## config.mk

```make
export PLATFORM = ihp-sg13g2
export DESIGN_NAME = counter_sequencer
export DESIGN_NICKNAME = d
export VERILOG_FILES = /design/src/rtl/counter_sequencer.sv
export SDC_FILE = /design/constraint.sdc
export NUM_CORES = 1
export LEC_CHECK = 0
export BUFFER_PORTS_ARGS = -buffer_cell sg13g2_buf_2
export CELL_PAD_IN_SITES_DETAIL_PLACEMENT = 1
export CELL_PAD_IN_SITES_GLOBAL_PLACEMENT = 1
export CORE_MARGIN = 20
export CORE_UTILIZATION = 36
export DETAILED_ROUTE_END_ITERATION = 8
export GPL_ROUTABILITY_DRIVEN = 1
export HOLD_SLACK_MARGIN = 0.15
export PLACE_DENSITY = 0.86
export SYNTH_ARGS = -nofsm -noshare
export SYNTH_HDL_FRONTEND = slang
export SYNTH_SLANG_ARGS = --single-unit
```

## constraint.sdc

```tcl
create_clock -name clk -period 0.9 [get_ports clk]
set_input_delay 0.09 -clock clk [delete_from_list [all_inputs] [get_ports clk]]
set_output_delay 0.09 -clock clk [all_outputs]
set_load 0.01 [all_outputs]
```

## src/rtl/counter_sequencer.sv

```systemverilog
// counter_sequencer
//
// Sequences an external free-running counter (sync reset, enable, registered
// count) through programmed counting periods of terminal+1 enabled cycles.
// A terminal value and repeat count are latched over a valid/ready handshake
// in IDLE; a start request then runs one or more periods (repeat=0 runs
// continuously) emitting a tick per period and a done pulse after the last.
//
// Optional feature: define COUNTER_SEQ_AUTOSTART_EN to make an accepted
// config in IDLE also start the run, exactly as if start were asserted.
//
// Ports:
//   clk, reset        clock; synchronous active-high reset
//   cfg_valid/ready   config handshake (ready high only in IDLE)
//   cfg_terminal      last count value of a period
//   cfg_repeat        periods per run, 0 = continuous
//   start, stop       single-cycle run / abort requests
//   hold              level-sensitive pause
//   cnt_reset/enable  drive the controlled counter
//   cnt_value         counter output (registered in the counter)
//   busy              high in RUN
//   tick, done        per-period and end-of-burst pulses
//   periods_left      remaining periods (0 when idle or continuous)
module counter_sequencer #(
  parameter int unsigned WIDTH    = 8,
  parameter int unsigned REPEAT_W = 4
) (
  input  logic                clk,
  input  logic                reset,
  input  logic                cfg_valid,
  output logic                cfg_ready,
  input  logic [WIDTH-1:0]    cfg_terminal,
  input  logic [REPEAT_W-1:0] cfg_repeat,
  input  logic                start,
  input  logic                stop,
  input  logic                hold,
  output logic                cnt_reset,
  output logic                cnt_enable,
  input  logic [WIDTH-1:0]    cnt_value,
  output logic                busy,
  output logic                tick,
  output logic                done,
  output logic [REPEAT_W-1:0] periods_left
);

  typedef enum logic {IDLE, RUN} state_t;

  localparam logic [REPEAT_W-1:0] ONE = REPEAT_W'(1);

  state_t              state;
  logic [WIDTH-1:0]    term_q;
  logic [REPEAT_W-1:0] rep_q;

  logic running;
  logic term_hit;
  logic accept;
  logic go;

  // Counter controls and pulses are combinational; the counter itself is
  // registered, so cnt_value -> cnt_reset does not form a loop.
  always_comb begin
    running    = (state == RUN);
    term_hit   = running && !hold && !stop && (cnt_value == term_q);
    cnt_enable = !reset && running && !hold && !stop;
    // Counter reset wins over enable on terminal, so the next value is 0.
    cnt_reset  = reset || !running || stop || term_hit;
    tick       = !reset && term_hit;
    done       = !reset && term_hit && (periods_left == ONE);
    accept     = !running && cfg_valid && cfg_ready;
`ifdef COUNTER_SEQ_AUTOSTART_EN
    go         = !running && (start || accept);
`else
    go         = !running && start;
`endif
  end

  always_ff @(posedge clk) begin
    if (reset) begin
      state        <= IDLE;
      term_q       <= '1;
      rep_q        <= '0;
      periods_left <= '0;
      busy         <= 1'b0;
      cfg_ready    <= 1'b1;
    end else begin
      case (state)
        IDLE: begin
          if (accept) begin
            term_q <= cfg_terminal;
            rep_q  <= cfg_repeat;
          end
          if (go) begin
            state        <= RUN;
            // A config accepted alongside start takes effect immediately.
            periods_left <= accept ? cfg_repeat : rep_q;
            busy         <= 1'b1;
            cfg_ready    <= 1'b0;
          end
        end
        RUN: begin
          if (stop) begin
            state        <= IDLE;
            periods_left <= '0;
            busy         <= 1'b0;
            cfg_ready    <= 1'b1;
          end else if (term_hit) begin
            if (periods_left == ONE) begin
              state        <= IDLE;
              periods_left <= '0;
              busy         <= 1'b0;
              cfg_ready    <= 1'b1;
            end else if (periods_left > ONE) begin
              periods_left <= periods_left - ONE;
            end
          end
        end
        default: begin
          state     <= IDLE;
          busy      <= 1'b0;
          cfg_ready <= 1'b1;
        end
      endcase
    end
  end

endmodule

```

## ihp-sg13g2_excerpts/config.mk

```make
# From ihp-sg13g2/config.mk (excerpt)
# A value set with ?= is a default, which the design's own settings replace.
export DONT_USE_CELLS += \
sg13g2_lgcp_1 \
sg13g2_sighold \
sg13g2_slgcp_1 \
sg13g2_dfrbp_2
export IO_PLACER_V ?= Metal2
export IO_PLACER_H ?= Metal3
export CORE_MARGIN ?= 17.5
export PLACE_DENSITY ?= 0.65
export MIN_ROUTING_LAYER    ?= Metal2
export MAX_ROUTING_LAYER    ?= Metal5
```

## ihp-sg13g2_excerpts/tech.lef

```lef
# From ihp-sg13g2/lef/sg13g2_tech.lef (excerpt)
LAYER Metal1
  TYPE ROUTING ;
  DIRECTION HORIZONTAL ;
  PITCH 0.42 ;
  WIDTH 0.16 ;
END Metal1
LAYER Metal2
  TYPE ROUTING ;
  DIRECTION VERTICAL ;
  PITCH 0.48 ;
  WIDTH 0.20 ;
END Metal2
LAYER Metal3
  TYPE ROUTING ;
  DIRECTION HORIZONTAL ;
  PITCH 0.42 ;
  WIDTH 0.20 ;
END Metal3
LAYER Metal4
  TYPE ROUTING ;
  DIRECTION VERTICAL ;
  PITCH 0.48 ;
  WIDTH 0.20 ;
END Metal4
LAYER Metal5
  TYPE ROUTING ;
  DIRECTION HORIZONTAL ;
  PITCH 0.42 ;
  WIDTH 0.20 ;
END Metal5
# From ihp-sg13g2/lef/sg13g2_stdcell.lef (excerpt)
SITE CoreSite
  CLASS CORE ;
  SIZE 0.48 BY 3.78 ;
END CoreSite
```

## ihp-sg13g2_excerpts/setRC.tcl

```tcl
# From ihp-sg13g2/setRC.tcl (excerpt)
# kohm/um and pF/um, for estimates until the routed wires are extracted.
set_layer_rc -layer Metal2 -resistance 2.53519E-03 -capacitance 1.69121E-04
set_layer_rc -layer Metal3 -resistance 1.54329E-03 -capacitance 1.82832E-04
set_layer_rc -layer Metal4 -resistance 6.31424E-04 -capacitance 1.66454E-04
set_layer_rc -layer Metal5 -resistance 6.84051E-04 -capacitance 8.57431E-05
set_wire_rc -signal -resistance 2.07259E-03 -capacitance 1.73072E-04
set_wire_rc -clock -resistance 2.48603E-03 -capacitance 1.44812E-04
```

## ihp-sg13g2_excerpts/cells.lib

```liberty
/* An excerpt, not the whole library; the values are those that the flow read. Cells: for some kinds
   of gate, the type with the most instances after synthesis (run 1). Some cells of the worst setup
   path after synthesis (run 1) are included. Delay tables are given for some arcs of that path, cut
   to the rows and columns near its slews and loads. Of an arc's conditions, only those that set its
   delay on the path are kept. Further tables are examples, with their first few index points only.
   Everything else is left out. */
/* ihp-sg13g2/lib/sg13g2_stdcell_typ_1p20V_25C.lib */
library (sg13g2_stdcell_typ_1p20V_25C) {
  delay_model : table_lookup;
  capacitive_load_unit (1,pf);
  leakage_power_unit : "1pW";
  time_unit : "1ns";
  voltage_unit : "1V";
  nom_temperature : 25;
  nom_voltage : 1.2;
  operating_conditions (sg13g2_stdcell_typ_1p20V_25C) {
    process : 1;
    temperature : 25;
    voltage : 1.2;
  }
  lu_table_template (TIMING_DELAY_7x7ds1) {
    variable_1 : input_net_transition;
    variable_2 : total_output_net_capacitance;
  }
  power_lut_template (passive_POWER_7x1ds1) {
    variable_1 : input_transition_time;
  }
  cell (sg13g2_a21o_1) {
    area : 12.7008;
    pin (X) {
      direction : "output";
      function : "((A1*A2)+B1)";
      max_capacitance : 0.3;
      timing () {
        related_pin : "A2";
        timing_sense : positive_unate;
        timing_type : combinational;
        when : "!B1";
        cell_fall (TIMING_DELAY_7x7ds1) {
          index_1 ("0.0186, 0.0966");
          index_2 ("0.001, 0.0234, 0.039");
          values ( \
            "0.100553, 0.165033, 0.201213", \
            "0.131804, 0.196942, 0.23306" \
          );
        }
      }
    }
    pin (A1) {
      direction : "input";
      capacitance : 0.00271758;
    }
    pin (A2) {
      direction : "input";
      capacitance : 0.00280734;
    }
    pin (B1) {
      direction : "input";
      capacitance : 0.00263163;
    }
  }
  cell (sg13g2_a21oi_1) {
    area : 9.072;
    cell_leakage_power : 114.477;
    pin (Y) {
      direction : "output";
      function : "!((A1*A2)+B1)";
      max_capacitance : 0.3;
      timing () {
        related_pin : "A1";
        timing_sense : negative_unate;
        timing_type : combinational;
        cell_rise (TIMING_DELAY_7x7ds1) {
          index_1 ("0.0186, 0.0966, 0.174");
          index_2 ("0.001, 0.0234, 0.039");
          values ( \
            "0.0469102, 0.178703, 0.268736", \
            "0.0726478, 0.211162, 0.301619", \
            "0.0867366, 0.238452, 0.33006" \
          );
        }
      }
    }
    pin (A1) {
      direction : "input";
      capacitance : 0.00301392;
    }
    pin (A2) {
      direction : "input";
      capacitance : 0.00304949;
    }
    pin (B1) {
      direction : "input";
      capacitance : 0.00287829;
    }
  }
  cell (sg13g2_buf_4) {
    area : 14.5152;
    pin (X) {
      direction : "output";
      function : "A";
      max_capacitance : 1.2;
      timing () {
        related_pin : "A";
        timing_sense : positive_unate;
        timing_type : combinational;
        cell_fall (TIMING_DELAY_7x7ds1) {
          index_1 ("0.0186, 0.0966");
          index_2 ("0.001, 0.0936");
          values ( \
            "0.0624446, 0.126646", \
            "0.0998451, 0.165055" \
          );
        }
      }
    }
    pin (A) {
      direction : "input";
      capacitance : 0.00370215;
    }
  }
  cell (sg13g2_dfrbpq_1) {
    area : 48.9888;
    cell_leakage_power : 510.516;
    pin (Q) {
      direction : "output";
      function : "IQ";
      max_capacitance : 0.3;
      timing () {
        related_pin : "CLK";
        timing_sense : non_unate;
        timing_type : rising_edge;
        cell_fall (TIMING_DELAY_7x7ds1) {
          index_1 ("0.0186, 0.0966");
          index_2 ("0.001, 0.0234");
          values ( \
            "0.154285, 0.209118", \
            "0.191894, 0.246853" \
          );
        }
      }
    }
    pin (CLK) {
      direction : "input";
      capacitance : 0.00276968;
      internal_power () {
        rise_power (passive_POWER_7x1ds1) {
          index_1 ("0.0186, 0.0966, 0.174");
          values ( \
            "0.0110468, 0.0106605, 0.0106869" \
          );
        }
      }
    }
    pin (D) {
      direction : "input";
      capacitance : 0.00141962;
    }
    pin (RESET_B) {
      direction : "input";
      capacitance : 0.00508666;
    }
    ff (IQ,IQN) {
      clear : "RESET_B'";
      clocked_on : "CLK";
      next_state : "D";
    }
  }
  cell (sg13g2_nand2_1) {
    area : 7.2576;
    cell_leakage_power : 81.2456;
    pin (Y) {
      direction : "output";
      function : "!(A*B)";
      max_capacitance : 0.3;
    }
    pin (A) {
      direction : "input";
      capacitance : 0.00288593;
    }
    pin (B) {
      direction : "input";
      capacitance : 0.00297812;
    }
  }
  cell (sg13g2_nand4_1) {
    area : 10.8864;
    pin (Y) {
      direction : "output";
      function : "!(A*B*C*D)";
      max_capacitance : 0.3;
      timing () {
        related_pin : "B";
        timing_sense : negative_unate;
        timing_type : combinational;
        cell_fall (TIMING_DELAY_7x7ds1) {
          index_1 ("0.0966, 0.174");
          index_2 ("0.001, 0.0234");
          values ( \
            "0.0971045, 0.281225", \
            "0.115536, 0.311595" \
          );
        }
      }
    }
    pin (A) {
      direction : "input";
      capacitance : 0.00287103;
    }
    pin (B) {
      direction : "input";
      capacitance : 0.00301034;
    }
    pin (C) {
      direction : "input";
      capacitance : 0.00302907;
    }
    pin (D) {
      direction : "input";
      capacitance : 0.00299934;
    }
  }
  cell (sg13g2_nor2_1) {
    area : 7.2576;
    cell_leakage_power : 82.9235;
    pin (Y) {
      direction : "output";
      function : "!(A+B)";
      max_capacitance : 0.3;
    }
    pin (A) {
      direction : "input";
      capacitance : 0.00304068;
    }
    pin (B) {
      direction : "input";
      capacitance : 0.00291906;
    }
  }
  cell (sg13g2_nor4_2) {
    area : 21.7728;
    pin (Y) {
      direction : "output";
      function : "!(A+B+C+D)";
      max_capacitance : 0.6;
      timing () {
        related_pin : "A";
        timing_sense : negative_unate;
        timing_type : combinational;
        cell_rise (TIMING_DELAY_7x7ds1) {
          index_1 ("0.0186, 0.0966, 0.174");
          index_2 ("0.001, 0.0468, 0.078");
          values ( \
            "0.111204, 0.386114, 0.570494", \
            "0.13666, 0.41212, 0.597162", \
            "0.153314, 0.431654, 0.616906" \
          );
        }
      }
    }
    pin (A) {
      direction : "input";
      capacitance : 0.00575888;
    }
    pin (B) {
      direction : "input";
      capacitance : 0.00571716;
    }
    pin (C) {
      direction : "input";
      capacitance : 0.00567206;
    }
    pin (D) {
      direction : "input";
      capacitance : 0.00553397;
    }
  }
  cell (sg13g2_o21ai_1) {
    area : 9.072;
    cell_leakage_power : 126.64;
    pin (Y) {
      direction : "output";
      function : "!((A1+A2)*B1)";
      max_capacitance : 0.3;
    }
    pin (A1) {
      direction : "input";
      capacitance : 0.00337155;
    }
    pin (A2) {
      direction : "input";
      capacitance : 0.0033406;
    }
    pin (B1) {
      direction : "input";
      capacitance : 0.00320963;
    }
  }
  cell (sg13g2_xor2_1) {
    area : 14.5152;
    pin (X) {
      direction : "output";
      function : "(A^B)";
      max_capacitance : 0.3;
      timing () {
        related_pin : "A";
        timing_sense : positive_unate;
        timing_type : combinational;
        when : "!B";
        cell_fall (TIMING_DELAY_7x7ds1) {
          index_1 ("0.0186, 0.0966, 0.174");
          index_2 ("0.001, 0.0234, 0.039");
          values ( \
            "0.0876569, 0.14919, 0.184604", \
            "0.116582, 0.179129, 0.214719", \
            "0.136023, 0.200303, 0.236138" \
          );
        }
      }
    }
    pin (A) {
      direction : "input";
      capacitance : 0.00574527;
    }
    pin (B) {
      direction : "input";
      capacitance : 0.00513561;
    }
  }
}
```

=== The excerpt's cells in the synthesized netlist (run 1) ===
{| class="wikitable"
|+ Cells by type
! library cell !! number !! area of all instances (um^2)
|-
| nor2_1 || 23 || 166.9
|-
| dfrbpq_1 || 19 || 930.8
|-
| o21ai_1 || 12 || 108.9
|-
| a21oi_1 || 11 || 99.8
|-
| nand2_1 || 10 || 72.6
|-
| xor2_1 || 8 || 116.1
|-
| a21o_1 || 3 || 38.1
|-
| nand4_1 || 3 || 32.7
|-
| nor4_2 || 1 || 21.8
|-
| buf_4 || 1 || 14.5
|-
| other types (14) || 37 || 368.1
|-
| total || 128 || 1970.2
|}

=== Cell delays on the worst setup path before layout (run 1) ===
No wires, ideal clock.

* Kind: reg-to-reg
* Launch clock arrival: 0.0000 ns

{| class="wikitable"
|+ Arc by arc
! library cell !! timing arc !! edge in and out !! slew at the input (ns) !! fanout !! output load (pF) !! arc delay (ns) !! output arrival (ns)
|-
| dfrbpq_1 || CLK to Q || rise to fall || 0.0000 || 2 || 0.0088 || 0.1643 || 0.1643
|-
| xor2_1 || A to X || fall to fall || 0.0367 || 1 || 0.0058 || 0.1077 || 0.2719
|-
| nor4_2 || A to Y || fall to rise || 0.0568 || 3 || 0.0093 || 0.1737 || 0.4457
|-
| nand4_1 || B to Y || rise to fall || 0.1420 || 1 || 0.0036 || 0.1296 || 0.5753
|-
| buf_4 || A to X || fall to fall || 0.0909 || 8 || 0.0229 || 0.1125 || 0.6878
|-
| a21o_1 || A2 to X || fall to fall || 0.0345 || 1 || 0.0030 || 0.1128 || 0.8006
|-
| a21oi_1 || A1 to Y || fall to rise || 0.0284 || 1 || 0.0014 || 0.0526 || 0.8532
|}

* Arrival: 0.8532 ns
* Data required time: 0.7738 ns
* Setup slack: -0.0794 ns

==> out/metrics.sh, run 1 <==
OUTCOME='finished with violations'
FAILED_CHECKS='setup timing'
CRITPATHCAPTURE='done'
WORST_SETUP_PATH_END_KIND='output pin'
H-TREE-DEPTH=2
LAUNCH_INSTANCE_OF_THE_WORST_REGISTER_TO_REGISTER_PATH='term_q[4]$_SDFFE_PP1P_'
CRIT_ARRIVAL_NS=1.18
FINALSETUPVIOLCOUNT=12
SLEW-LIMIT-HEADROOM_PCT=91.0
DP.CELLS=205
SYNTH_SIMPLE_GATE_AREA_SHARE_PCT=23.9
CORE_REGION_AREA_MM2=0.00500
CTS-BUFFERS-INSERTED=5
CAP_VIOL_MAX_COUNT=0
RSZ0062_AT_GRT='yes'
N_ANTENNA_CELL=0
CHIPHEIGHT_UM=114
NUMBER_OF_STANDARD_CELLS_IN_THE_FINAL_LAYOUT_EXCLUDING_FILLERS=235
MOSTFREQUENTLAYOUTCELLS='40 x sg13g2_buf_2, 26 x sg13g2_buf_1, 19 x sg13g2_tiehi, 16 x sg13g2_nor2_1, 16 x sg13g2_dlygate4sd3_1'
YOSYS_WARNINGS=1
AREA_SHARE_OF_THE_LARGEST_CELL_TYPE_AFTER_SYNTHESIS_PCT=47.2
DETAILED_PLACE.AREA_MM2=0.00262
TRITONCTS='built'
FMAX_MHz=786
YS_DOMINANT_REG_CELL='sg13g2_dfrbpq_1'
GRT.TOTAL_USAGE_PCT=6.48
SYNTH_COMPOUND_AREA_SHARE_PCT=15.3
YOSYS.CELL_TYPES.COUNT=24
WORST_HOLD_STARTPOINT='start'
AREA_OF_ALL_PLACED_CELLS_WITHOUT_FILLERS_MM2=0.00316
FINAL.FILL_COUNT=364
STARTPOINT='term_q[4]$_SDFFE_PP1P_'
CELLLEAKAGEPOWER_nW=109
REG2REG_SETUP_SLACK_NS=-0.29
YOSYS.AREA_SHARE.XOR_XNOR_PCT=5.89
GRT_PASS1_WL_UM=8780
DRTANTENNAVIOLNETS=0
KIND_OF_LAUNCH_POINT_OF_THE_WORST_SETUP_PATH='register'
DP_HPWL_UM=4150
CP_COMMON_CELL='sg13g2_buf_2'
YOSYS_REGISTER_BITS=19
MAXIMUM_NUMBER_OF_PINS_ON_ONE_NET_BEFORE_GLOBAL_ROUTE_REPAIR=9
PATH_CELLS='xor2_1 -> nor4_2 -> buf_2 -> nand4_1 -> nor2_1 -> buf_2'
AVGSYNTHCELLAREA_UM2=15.4
POSTROUTEWIRELENGTH_UM=6160
CRITPATHREQUIREDTIME_NS=0.81
FINAL-MAX-SLEW-VIOLATION-COUNT=0
CRITICAL-PATH-SLOWEST-CELL='sg13g2_dfrbpq_2'
ROUTED_WIRE_LENGTH_PER_INSTANCE_UM=26.2
CLOCK_PATH_BUFFERS=2
NETS=262
CLKSINKCOUNT=19
CRITICAL_PATH_BUF_INV_COUNT=2
CP_TOP_FAMILY='simple AND/OR/NAND/NOR gates'
IO_PINS=36
CLK_ROOT_BUFFER_CELL='sg13g2_buf_4'
STD_CELL_ROWS=18
PLACEMENT.IO_BUFFERS=35
CLOCK_PIN_TRANSITION_ON_THE_WORST_SETUP_AND_HOLD_TIMING_PATHS_NS=0.04
MIN_PERIOD_OVER_PERIOD_PCT=141
TIMING_WORST_SLEW_PIN_VALUE_NS=0.225
AREAGROWTHSYNTHTOFINISH_PCT=60.1
STARTING_DENSITY_PCT=39.4
YOSYSSEQAREASHARE_PCT=47.2
WORST-R2R-CELL-COUNT=7
TIMING.FINAL.CRIT_PERIOD_NS=1.27
POST_ROUTE_WORST_SETUP_SLACK_NS=-0.372
CLK-INSERTION-DELAY-LATE_NS=0.19
GRT_PASS1_VIAS=1300
SYNTH.TOP_CELLS.BY_AREA='sg13g2_dfrbpq_1 47%, sg13g2_nor2_1 8.5%, sg13g2_xor2_1 5.9%, sg13g2_o21ai_1 5.5%, sg13g2_a21oi_1 5.1%'
CRITICAL_PATH.MAX_STAGE_DELAY_NS=0.19
TIMING.CLOCK.SKEW_NS=0.00488
WELL_TAP_COUNT=0
DIE_X_UM=114
MUX_SHARE_OF_POST_SYNTHESIS_CELL_AREA_PCT=3.68
DRT-PASS1-ITER-COUNT=4
SYNTH_CELLS=128
WORST_R2R_ENDPOINT='periods_left[1]$_SDFFE_PP0P_'
LAYOUT.CELLS.MOST_COMMON='sg13g2_buf_2'
FP.DIEAREA_MM2=0.0130
SHARE_OF_THE_CORE_FILLED_WITH_CELLS_PCT=63.1
SYNTH_COMB_AREA_LEADER='simple AND/OR/NAND/NOR gates'
DETAILROUTE.VIA_COUNT=1276
HP-CLASS='in -> reg'
FANOUT_VIOLATIONS=0
SYNTHESIS.AREA_MM2=0.00197
HOLD_VIOL=0
YOSYSTOPAREACELL='sg13g2_dfrbpq_1'
CRIT_TYPE='reg -> out'
TOTAL_POWER_DIVIDED_BY_CELL_AREA_mW_PER_MM2=640
PLACE.GP.CONGESTION=0.501
IR_WORST_VDD_mV=4.70
DRC=0
SUM_OF_OVERFLOW_ACROSS_ALL_LAYERS_AFTER_GLOBAL_ROUTING=0
ROUTED_VIA_DENSITY=5.43
ANTENNA_FOUND_INITIAL=0
CRITICAL_PATH.MAX_FANOUT=2
WORST-PATH-STAGES=6
ITERATION_0_DRC_COUNT_OF_THE_DETAILED_ROUTER=43
DRIVE_ABOVE_1_SHARE_PCT=30.2
==> flip-flops by register name (all words and copies together) (netlist names) <==
signal        count
term_q            8
cfg_ready         1
periods_left      4
rep_q             4
running           1
busy              1
==> layout make-up <==
class | instances | area [um2] | share of cell area, %
inverter | 5 | 27.2 | 0.863
sequential | 19 | 938 | 29.7
tie | 19 | 138 | 4.37
clock buffer | 5 | 72.6 | 2.30
clock inverter | 1 | 5.44 | 0.173
multi-input combinational | 98 | 1030 | 32.6
timing repair buffer | 88 | 945 | 30.0
==> power by group <==
group,switching (mW),internal [mW],total (mW)
combinational,0.189,0.217,0.405
clock,0.208,0.208,0.415
sequential,0.0265,1.17,1.20
==> metrics by stage <==
step / total power, mW / TNS, ns / worst slack, ns / hold slack [ns]
floorplan: 1.36 / -0.227 / -0.0585 / 0.196
global placement: 1.48 / -0.890 / -0.114 / 0.251
detailed placement: 1.49 / -1.47 / -0.197 / 0.254
CTS: 1.97 / -2.43 / -0.332 / 0.170
global route: 2.09 / -3.76 / -0.481 / 0.199
finish: 2.02 / -2.83 / -0.372 / 0.200
==> logic make-up after synthesis <==
logic type             Yosys count
XOR/XNOR                         8
buffers and inverters           10
AO/OA/AOI/OAI                   31
AND/OR/NAND/NOR                 55
flip-flops                      19
multiplexers                     4
other                            1
==> how the worst min path moves through the flow <==
stage	end	slack, ns	depth (start not counted)
floorplan	rep_q[0]$_SDFFE_PP0N_	0.20	2
global placement	periods_left[3]$_SDFFE_PP0P_	0.25	2
detailed placement	periods_left[2]$_SDFFE_PP0P_	0.25	2
CTS	term_q[4]$_SDFFE_PP1P_	0.17	3
global route	cfg_ready$_SDFFE_PP1P_	0.20	4
finish	cfg_ready$_SDFFE_PP1P_	0.20	4
==> cell usage after synthesis, types with 2 or more instances <==
cell             instances
sg13g2_buf_1             4
sg13g2_nand4_1           3
sg13g2_a22oi_1           5
sg13g2_nor3_1            3
sg13g2_inv_1             5
sg13g2_nand3_1           3
sg13g2_a21o_1            3
sg13g2_nor2_1           23
sg13g2_dfrbpq_1         19
sg13g2_mux2_1            4
sg13g2_xor2_1            8
sg13g2_a21oi_1          11
sg13g2_nor4_1            2
sg13g2_nand2_1          10
sg13g2_nand2b_1          3
sg13g2_and2_1            3
sg13g2_o21ai_1          12
==> tightest hold or removal path, stage by stage <==
cell and delay, ns:
sg13g2_buf_2 0.06, sg13g2_inv_1 0.05, sg13g2_a21oi_1 0.08, sg13g2_a22oi_1 0.07
==> repair_timing <==
item,CTS,global route
setup buffers,10,4
hold endpoints to repair,15,1
setup endpoints to repair,19,22
cloned,0,0
gates resized for setup,13,18
pin swaps,7,9
hold buffers,15,1
==> routing by layer <==
layer | wire length, um | GRT usage [%] | vias to the layer above | share of wire (%)
Metal5 | 0 | 0 | - | 0
Metal1 | - | - | 653 | -
Metal3 | 2290 | 8.52 | 45 | 37
Metal4 | 292 | 0.151 | 0 | 4.7
Metal2 | 3580 | 18.6 | 578 | 58
(Power assumes the default switching activity.)
==> run 2, diff against run 1 <==
==> config.mk (replaced) <==
export PLATFORM = ihp-sg13g2
export DESIGN_NAME = counter_sequencer
export DESIGN_NICKNAME = d
export VERILOG_FILES = /design/src/rtl/counter_sequencer.sv
export SDC_FILE = /design/constraint.sdc
export NUM_CORES = 1
export LEC_CHECK = 0
export CELL_PAD_IN_SITES_DETAIL_PLACEMENT = 1
export CELL_PAD_IN_SITES_GLOBAL_PLACEMENT = 1
export CORE_MARGIN = 20
export CORE_UTILIZATION = 42
export CTS_BUF_LIST = sg13g2_buf_4 sg13g2_buf_8 sg13g2_buf_16
export DETAILED_ROUTE_END_ITERATION = 8
export DONT_BUFFER_PORTS = 1
export GPL_ROUTABILITY_DRIVEN = 1
export HOLD_SLACK_MARGIN = 0.15
export PLACE_DENSITY = 0.84
export SYNTH_ARGS = -nofsm -noshare
export SYNTH_HDL_FRONTEND = slang
export SYNTH_SLANG_ARGS = --single-unit
==> run 2 against run 1 <==
Effect of this change:
- the flow still finishes with violations (setup timing)
- die area down 9.4%
- first-iteration DRC count grew to 2.6 times the previous value
- register-to-register slack got worse by 0.03 ns
- critical path depth increased by 1
- wire length rose by 7.9%
- sequential power is essentially flat
- non-clock buffer count fell by 30
- global-route usage grew 0.57 points
- combinational power shrank 6.7%
- cell count is 13% lower
- sequential share of layout area is 2.6 points higher
- largest cell class unchanged
==> out/metrics.sh, run 2 (synthesized netlist as in run 1, its figures left out) <==
OUTCOME='finished with violations'
P_CLK_SHARE_PCT=20.9
MAX_FLOP_REGISTER='term_q'
CTS-BUFFERS-INSERTED=5
POWER_mW=1.99
WHS_NS=0.203
CRITPATHREQUIREDTIME_NS=0.97
CLKSINKCOUNT=19
CAP_VIOL_MAX_COUNT=0
GRT_PASS1_WL_UM=8840
TIMING.CLOCK.SKEW_NS=0.00503
RSZ0062_AT_GRT='yes'
DRT-PASS1-ITER-COUNT=4
CLK-INSERTION-DELAY-LATE_NS=0.20
FINALSETUPVIOLCOUNT=12
LAUNCH_INSTANCE_OF_THE_WORST_REGISTER_TO_REGISTER_PATH='term_q[3]$_SDFFE_PP1P_'
IR_WORST_VDD_mV=3.97
CELLLEAKAGEPOWER_nW=86.2
ITERATION_0_DRC_COUNT_OF_THE_DETAILED_ROUTER=110
SHARE_OF_THE_CORE_FILLED_WITH_CELLS_PCT=66.3
DETAILROUTE.VIA_COUNT=1290
LAYOUT.CELLS.MOST_COMMON='sg13g2_buf_1'
WORST_SETUP_PATH_END_KIND='register'
CRITICAL_PATH.MAX_FANOUT=3
CRIT_TYPE='reg -> reg'
FANOUT_VIOLATIONS=0
PLACEMENT.IO_BUFFERS=0
IO_PINS=36
AREAGROWTHSYNTHTOFINISH_PCT=47.3
MOSTFREQUENTLAYOUTCELLS='29 x sg13g2_buf_1, 19 x sg13g2_tiehi, 17 x sg13g2_nor2_1, 15 x sg13g2_dlygate4sd3_1, 14 x sg13g2_dfrbpq_1'
STD_CELL_ROWS=17
CLK_ROOT_BUFFER_CELL='sg13g2_buf_4'
SWITCHING_POWER_mW=0.428
GR-USAGE-METAL2_PCT=19.8
KIND_OF_LAUNCH_POINT_OF_THE_WORST_SETUP_PATH='register'
LARGEST_REG_FLOPS=8
GR-MAX-USAGE-LAYER='Metal2'
PWR-SHARE-COMB_PCT=19.0
DP_HPWL_UM=3870
ANTENNA_FOUND_INITIAL=0
GRT_UTIL_METAL4_PCT=0
SLEW-LIMIT-HEADROOM_PCT=91.8
HOLDPATHEND='rep_q[1]$_SDFFE_PP0N_'
GRT_PASS1_VIAS=1213
HOLD_VIOL=0
DRC=0
DRIVE_ABOVE_1_SHARE_PCT=19.5
SHARE_SEQ_OF_TOTAL_POWER_PCT=60.1
HP-CLASS='in -> reg'
FAILED_CHECKS='setup timing'
REG2REG_SETUP_SLACK_NS=-0.32
POSTROUTEWIRELENGTH_UM=6650
N_ANTENNA_CELL=0
ROUTED_VIA_DENSITY=6.29
DP.CELLS=175
FMAX_MHz=821
SUM_OF_OVERFLOW_ACROSS_ALL_LAYERS_AFTER_GLOBAL_ROUTING=0
DIE_X_UM=108
WORST_R2R_ENDPOINT='busy$_SDFFE_PP0P_'
MAXIMUM_NUMBER_OF_PINS_ON_ONE_NET_BEFORE_GLOBAL_ROUTE_REPAIR=12
POST_ROUTE_WORST_SETUP_SLACK_NS=-0.317
CORE_REGION_AREA_MM2=0.00438
NETSWITCHINGFRACTION_PCT=21.5
H-TREE-DEPTH=2
GRT.TOTAL_USAGE_PCT=7.04
FINAL-MAX-SLEW-VIOLATION-COUNT=0
WORST_HOLD_STARTPOINT='cfg_valid'
LAYOUT_TOP_REGISTERS='term_q x8, periods_left x4, rep_q x4'
NUMBER_OF_STANDARD_CELLS_IN_THE_FINAL_LAYOUT_EXCLUDING_FILLERS=205
INTERNAL_POWER_CONTRIBUTION_mW=1.57
TIMING_WORST_SLEW_PIN_VALUE_NS=0.206
NETS=232
STARTPOINT='term_q[3]$_SDFFE_PP1P_'
TOTAL_POWER_DIVIDED_BY_CELL_AREA_mW_PER_MM2=687
STARTING_DENSITY_PCT=45.0
MIN_PERIOD_OVER_PERIOD_PCT=135
ROUTED_WIRE_LENGTH_PER_INSTANCE_UM=32.4
DRTANTENNAVIOLNETS=0
GROUTE.LAYER.METAL3.USAGE_PCT=9.74
FP.DIEAREA_MM2=0.0118
TRITONCTS='built'
TIMING.FINAL.CRIT_PERIOD_NS=1.22
CLOCK_PIN_TRANSITION_ON_THE_WORST_SETUP_AND_HOLD_TIMING_PATHS_NS=0.04
WELL_TAP_COUNT=0
CLOCK_PATH_BUFFERS=2
PLACE.GP.CONGESTION=0.562
HOLD_PATH_DEPTH=5
WORST-R2R-CELL-COUNT=7
CHIPHEIGHT_UM=108
CRIT_ARRIVAL_NS=1.29
==> run 2: changes by cell type in the layout (fill, tap and decap cells not counted), moves of 2 or more <==
cell          delta
sg13g2_buf_4     +2
sg13g2_inv_2     +2
sg13g2_buf_2    -36
sg13g2_buf_1     +3
sg13g2_inv_1     -2
==> run 2: layout make-up <==
cell class                 instances  area [um2]
timing repair buffer              58         691
fill                             303        1480
clock inverter                     1        5.44
multi-input combinational         98        1030
sequential                        19         940
tie                               19         138
clock buffer                       5        72.6
inverter                           5        30.8
==> run 2: worst max path at each step <==
| stage | endpoint | slack, ns | cells after the start |
|---|---|---|---|
| 2_1_floorplan | periods_left[1]$_SDFFE_PP0P_ | -0.06 | 6 |
| 3_3_place_gp | busy$_SDFFE_PP0P_ | -0.11 | 6 |
| 3_5_place_dp | running$_SDFF_PP0_ | -0.26 | 6 |
| 4_1_cts | done | -0.28 | 5 |
| 5_1_grt | done | -0.38 | 5 |
| 6_report | busy$_SDFFE_PP0P_ | -0.32 | 7 |
==> run 2: per-layer routing <==
| layer | vias to the layer above | share of wire (%) | routed length, um |
|---|---|---|---|
| Metal4 | 0 | 4.9 | 329 |
| Metal2 | 639 | 56 | 3720 |
| Metal1 | 591 | - | - |
| Metal3 | 60 | 39 | 2600 |
| Metal5 | - | 0 | 0 |
==> run 2: power groups by stage <==
stage               registers, mW  clock network, mW  logic, mW
floorplan                    1.21                  0      0.153
global placement             1.20                  0      0.229
detailed placement           1.20                  0      0.241
CTS                          1.19              0.407      0.308
global route                 1.20              0.455      0.405
finish                       1.20              0.418      0.378
==> run 2: metrics by stage <==
stage / setup slack (ns) / instance area, um2 / TNS, ns
4_1_cts: -0.283 / 2780 / -3.42
2_1_floorplan: -0.0585 / 2120 / -0.227
3_5_place_dp: -0.260 / 2340 / -1.67
5_1_grt: -0.378 / 2900 / -3.57
6_report: -0.317 / 2900 / -2.75
3_3_place_gp: -0.107 / 2340 / -0.745
==> run 2: critical path: stages (launching register included) <==
cell and delay (ns):
sg13g2_dfrbpq_2 0.20, sg13g2_xor2_1 0.11, sg13g2_nor4_2 0.18, sg13g2_buf_1 0.12
sg13g2_nand4_1 0.19, sg13g2_buf_2 0.16, sg13g2_nand3b_1 0.06, sg13g2_a21oi_1 0.08
==> run 2: what timing repair did <==
item | CTS | global route
hold buffers | 16 | 0
endpoints found under the setup margin | 11 | 23
setup buffers | 5 | 2
resized for setup | 13 | 21
hold endpoints to repair | 19 | 0
gates cloned | 0 | 0
pin swaps | 7 | 8
==> run 3, diff against run 2 <==
--- a/config.mk
+++ b/config.mk
@@ -7,7 +7,6 @@
 export LEC_CHECK = 0
 export CELL_PAD_IN_SITES_DETAIL_PLACEMENT = 1
 export CELL_PAD_IN_SITES_GLOBAL_PLACEMENT = 1
-export CORE_MARGIN = 20
 export CORE_UTILIZATION = 42
 export CTS_BUF_LIST = sg13g2_buf_4 sg13g2_buf_8 sg13g2_buf_16
 export DETAILED_ROUTE_END_ITERATION = 8
==> run 3 against run 2 <==
Effect of this change:
- the run still ends with setup timing unresolved
- combinational power increased by 5.8%
- sequential cell count unchanged
- fmax down 0.93%
- total power grew 1.2%
- sequential power about the same
- first-iteration DRC count rose by 67%
- core utilization rose by 1.9 points
- non-clock buffer count rose by 4
- worst setup slack worse by 0.011 ns
- cell area is 2.9% higher
- sequential share of layout area decreased by 0.98 points
- die area down 9.0%
- critical endpoint is now running$_SDFF_PP0_
- largest power group unchanged
- highest routed layer unchanged
==> out/metrics.sh, run 3 (synthesized netlist as in run 1, its figures left out) <==
INTERNAL_POWER_CONTRIBUTION_mW=1.58
CRIT_ARRIVAL_NS=1.30
CLK-INSERTION-DELAY-LATE_NS=0.19
MIN_PERIOD_OVER_PERIOD_PCT=137
REG2REG_SETUP_SLACK_NS=-0.33
WELL_TAP_COUNT=0
MULTIINPUTGATEAREA_MM2=0.00106
CRITICAL_PATH.MAX_STAGE_DELAY_NS=0.19
SHARE_SEQ_OF_TOTAL_POWER_PCT=59.4
SUM_OF_OVERFLOW_ACROSS_ALL_LAYERS_AFTER_GLOBAL_ROUTING=0
CHIPHEIGHT_UM=103
PLACEMENT.IO_BUFFERS=0
CLKSINKCOUNT=19
LARGEST_REG_FLOPS=8
CTS-BUFFERS-INSERTED=5
WORST_SETUP_PATH_END_KIND='register'
CLK_ROOT_BUFFER_CELL='sg13g2_buf_4'
PLACE.GP.CONGESTION=0.493
DIE_X_UM=103
CRITPATHREQUIREDTIME_NS=0.97
PWR-SHARE-COMB_PCT=19.8
MAXIMUM_NUMBER_OF_PINS_ON_ONE_NET_BEFORE_GLOBAL_ROUTE_REPAIR=11
CRITICAL_PATH.MAX_FANOUT=3
FANOUT_VIOLATIONS=0
DP_HPWL_UM=3710
GRT_PASS1_WL_UM=9370
DETAILROUTE.VIA_COUNT=1334
TOTAL_POWER_DIVIDED_BY_CELL_AREA_mW_PER_MM2=675
AREAGROWTHSYNTHTOFINISH_PCT=51.7
CRITICAL-PATH-SLOWEST-CELL='sg13g2_dfrbpq_2'
POST_ROUTE_WORST_SETUP_SLACK_NS=-0.329
CELLLEAKAGEPOWER_nW=85.7
TIMING_WORST_SLEW_PIN_VALUE_NS=0.253
FINAL.FILL_COUNT=287
P_CLK_SHARE_PCT=20.8
H-TREE-DEPTH=2
GRT_PASS1_VIAS=1267
FAILED_CHECKS='setup timing'
FINAL-MAX-SLEW-VIOLATION-COUNT=0
HOLD_VIOL=0
POWER_mW=2.02
OUTCOME='finished with violations'
SLEW-LIMIT-HEADROOM_PCT=89.9
ROUTED_VIA_DENSITY=6.38
CRIT_TYPE='reg -> reg'
MAX_FLOP_REGISTER='term_q'
DRTANTENNAVIOLNETS=0
WORST_HOLD_STARTPOINT='cfg_repeat[0]'
FMAX_MHz=814
HOLD_PATH_DEPTH=3
DETAILED_PLACE.AREA_MM2=0.00234
CORE_REGION_AREA_MM2=0.00438
DRT-PASS1-ITER-COUNT=4
MOSTFREQUENTLAYOUTCELLS='30 x sg13g2_buf_1, 19 x sg13g2_tiehi, 18 x sg13g2_dlygate4sd3_1, 15 x sg13g2_dfrbpq_1, 13 x sg13g2_nor2_2'
WORST-R2R-CELL-COUNT=7
TRITONCTS='built'
GRT.TOTAL_USAGE_PCT=8.17
NETS=236
STARTING_DENSITY_PCT=45.0
ANTENNA_FOUND_INITIAL=0
POSTROUTEWIRELENGTH_UM=7040
TIMING.FINAL.CRIT_PERIOD_NS=1.23
DRIVE_ABOVE_1_SHARE_PCT=23.0
SHARE_OF_THE_CORE_FILLED_WITH_CELLS_PCT=68.2
DRC=0
LAUNCH_INSTANCE_OF_THE_WORST_REGISTER_TO_REGISTER_PATH='term_q[4]$_SDFFE_PP1P_'
IO_PINS=36
CRITICAL_PATH_BUF_INV_COUNT=2
CLOCK_PIN_TRANSITION_ON_THE_WORST_SETUP_AND_HOLD_TIMING_PATHS_NS=0.05
N_ANTENNA_CELL=0
STD_CELL_ROWS=17
FINALSETUPVIOLCOUNT=15
CAP_VIOL_MAX_COUNT=0
TIMING.CLOCK.SKEW_NS=0.00981
KIND_OF_LAUNCH_POINT_OF_THE_WORST_SETUP_PATH='register'
LAYOUT.CELLS.MOST_COMMON='sg13g2_buf_1'
FP.DIEAREA_MM2=0.0107
ROUTED_WIRE_LENGTH_PER_INSTANCE_UM=33.7
PATH_CELLS='xor2_1 -> nor4_2 -> buf_2 -> nand4_1 -> buf_2 -> a21oi_2 -> nor2_2'
IR_WORST_VDD_mV=4.61
CLOCK_PATH_BUFFERS=2
ITERATION_0_DRC_COUNT_OF_THE_DETAILED_ROUTER=184
CP_TOP_FAMILY='simple AND/OR/NAND/NOR gates'
NETSWITCHINGFRACTION_PCT=21.9
HOLDPATHEND='periods_left[0]$_SDFFE_PP0P_'
WORST_R2R_ENDPOINT='running$_SDFF_PP0_'
RSZ0062_AT_GRT='yes'
SWITCHING_POWER_mW=0.441
AREA_OF_ALL_PLACED_CELLS_WITHOUT_FILLERS_MM2=0.00299
HP-CLASS='in -> reg'
LAYOUT_TOP_REGISTERS='term_q x8, periods_left x4, rep_q x4'
FINAL-SEQ-AREA_UM2=938
CP_COMMON_CELL='sg13g2_buf_2'
-- run 3: cell count changes in the layout (fill, tap and decap cells not counted), moves of 2 or more --
cell                  before  now
sg13g2_nor2_1             17   10
sg13g2_buf_2               4    6
sg13g2_buf_4               8    6
sg13g2_nor2_2              6   13
sg13g2_dlygate4sd3_1      15   18
-- run 3: how the worst max path moves through the flow --
stage               cells after the start                      endpoint                   start  slack (ns)
global placement                        6            running$_SDFF_PP0_  term_q[3]$_SDFFE_PP1P_       -0.12
detailed placement                      6             busy$_SDFFE_PP0P_  term_q[7]$_SDFFE_PP1P_       -0.20
finish                                  7            running$_SDFF_PP0_  term_q[4]$_SDFFE_PP1P_       -0.33
global route                            5                          done  term_q[4]$_SDFFE_PP1P_       -0.41
floorplan                               6  periods_left[1]$_SDFFE_PP0P_  term_q[3]$_SDFFE_PP1P_       -0.06
CTS                                     5                          done  term_q[3]$_SDFFE_PP1P_       -0.28
-- run 3: metrics by stage --
stage | setup slack, ns | TNS (ns) | hold WS, ns | cells
floorplan | -0.0585 | -0.227 | 0.196 | 146
global placement | -0.117 | -0.795 | 0.148 | 175
detailed placement | -0.197 | -1.33 | 0.153 | 175
CTS | -0.277 | -2.04 | 0.155 | 205
global route | -0.410 | -4.25 | 0.181 | 209
finish | -0.329 | -2.98 | 0.190 | 209
-- run 3: timing repair --
item	in CTS	in global routing
setup buffers	6	3
resized for setup	14	29
hold buffers	18	0
cloned	0	0
hold endpoints to repair	18	0
pin swaps	7	14
endpoints found under the setup margin	11	23
-- run 3: power groups by stage --
| stage | clock network, mW | logic (mW) | registers (mW) |
|---|---|---|---|
| floorplan | 0 | 0.153 | 1.21 |
| global placement | 0 | 0.230 | 1.20 |
| detailed placement | 0 | 0.245 | 1.20 |
| CTS | 0.412 | 0.316 | 1.19 |
| global route | 0.474 | 0.435 | 1.20 |
| finish | 0.419 | 0.400 | 1.20 |
-- run 3: worst register-to-register path, stage delays in order, from the launching register on --
cell,delay [ns]
sg13g2_dfrbpq_2,0.19
sg13g2_xor2_1,0.11
sg13g2_nor4_2,0.19
sg13g2_buf_2,0.13
sg13g2_nand4_1,0.18
sg13g2_buf_2,0.15
sg13g2_a21oi_2,0.09
sg13g2_nor2_2,0.06
-- run 3: layout make-up --
type / count / area share [%]
Clock buffer: 5 / 2.43
Clock inverter: 1 / 0.182
Inverter: 5 / 0.971
Multi-Input combinational cell: 98 / 35.5
Sequential cell: 19 / 31.4
Tie cell: 19 / 4.61
Timing Repair Buffer: 62 / 25.0
-- run 3: routing by layer --
| layer | track usage [%] | vias up | routed length, um |
|---|---|---|---|
| Metal2 | 22.9 | 650 | 3610 |
| Metal1 | - | 597 | - |
| Metal3 | 11.3 | 87 | 2710 |
| Metal4 | 0 | 0 | 721 |
| Metal5 | 0 | - | 0 |
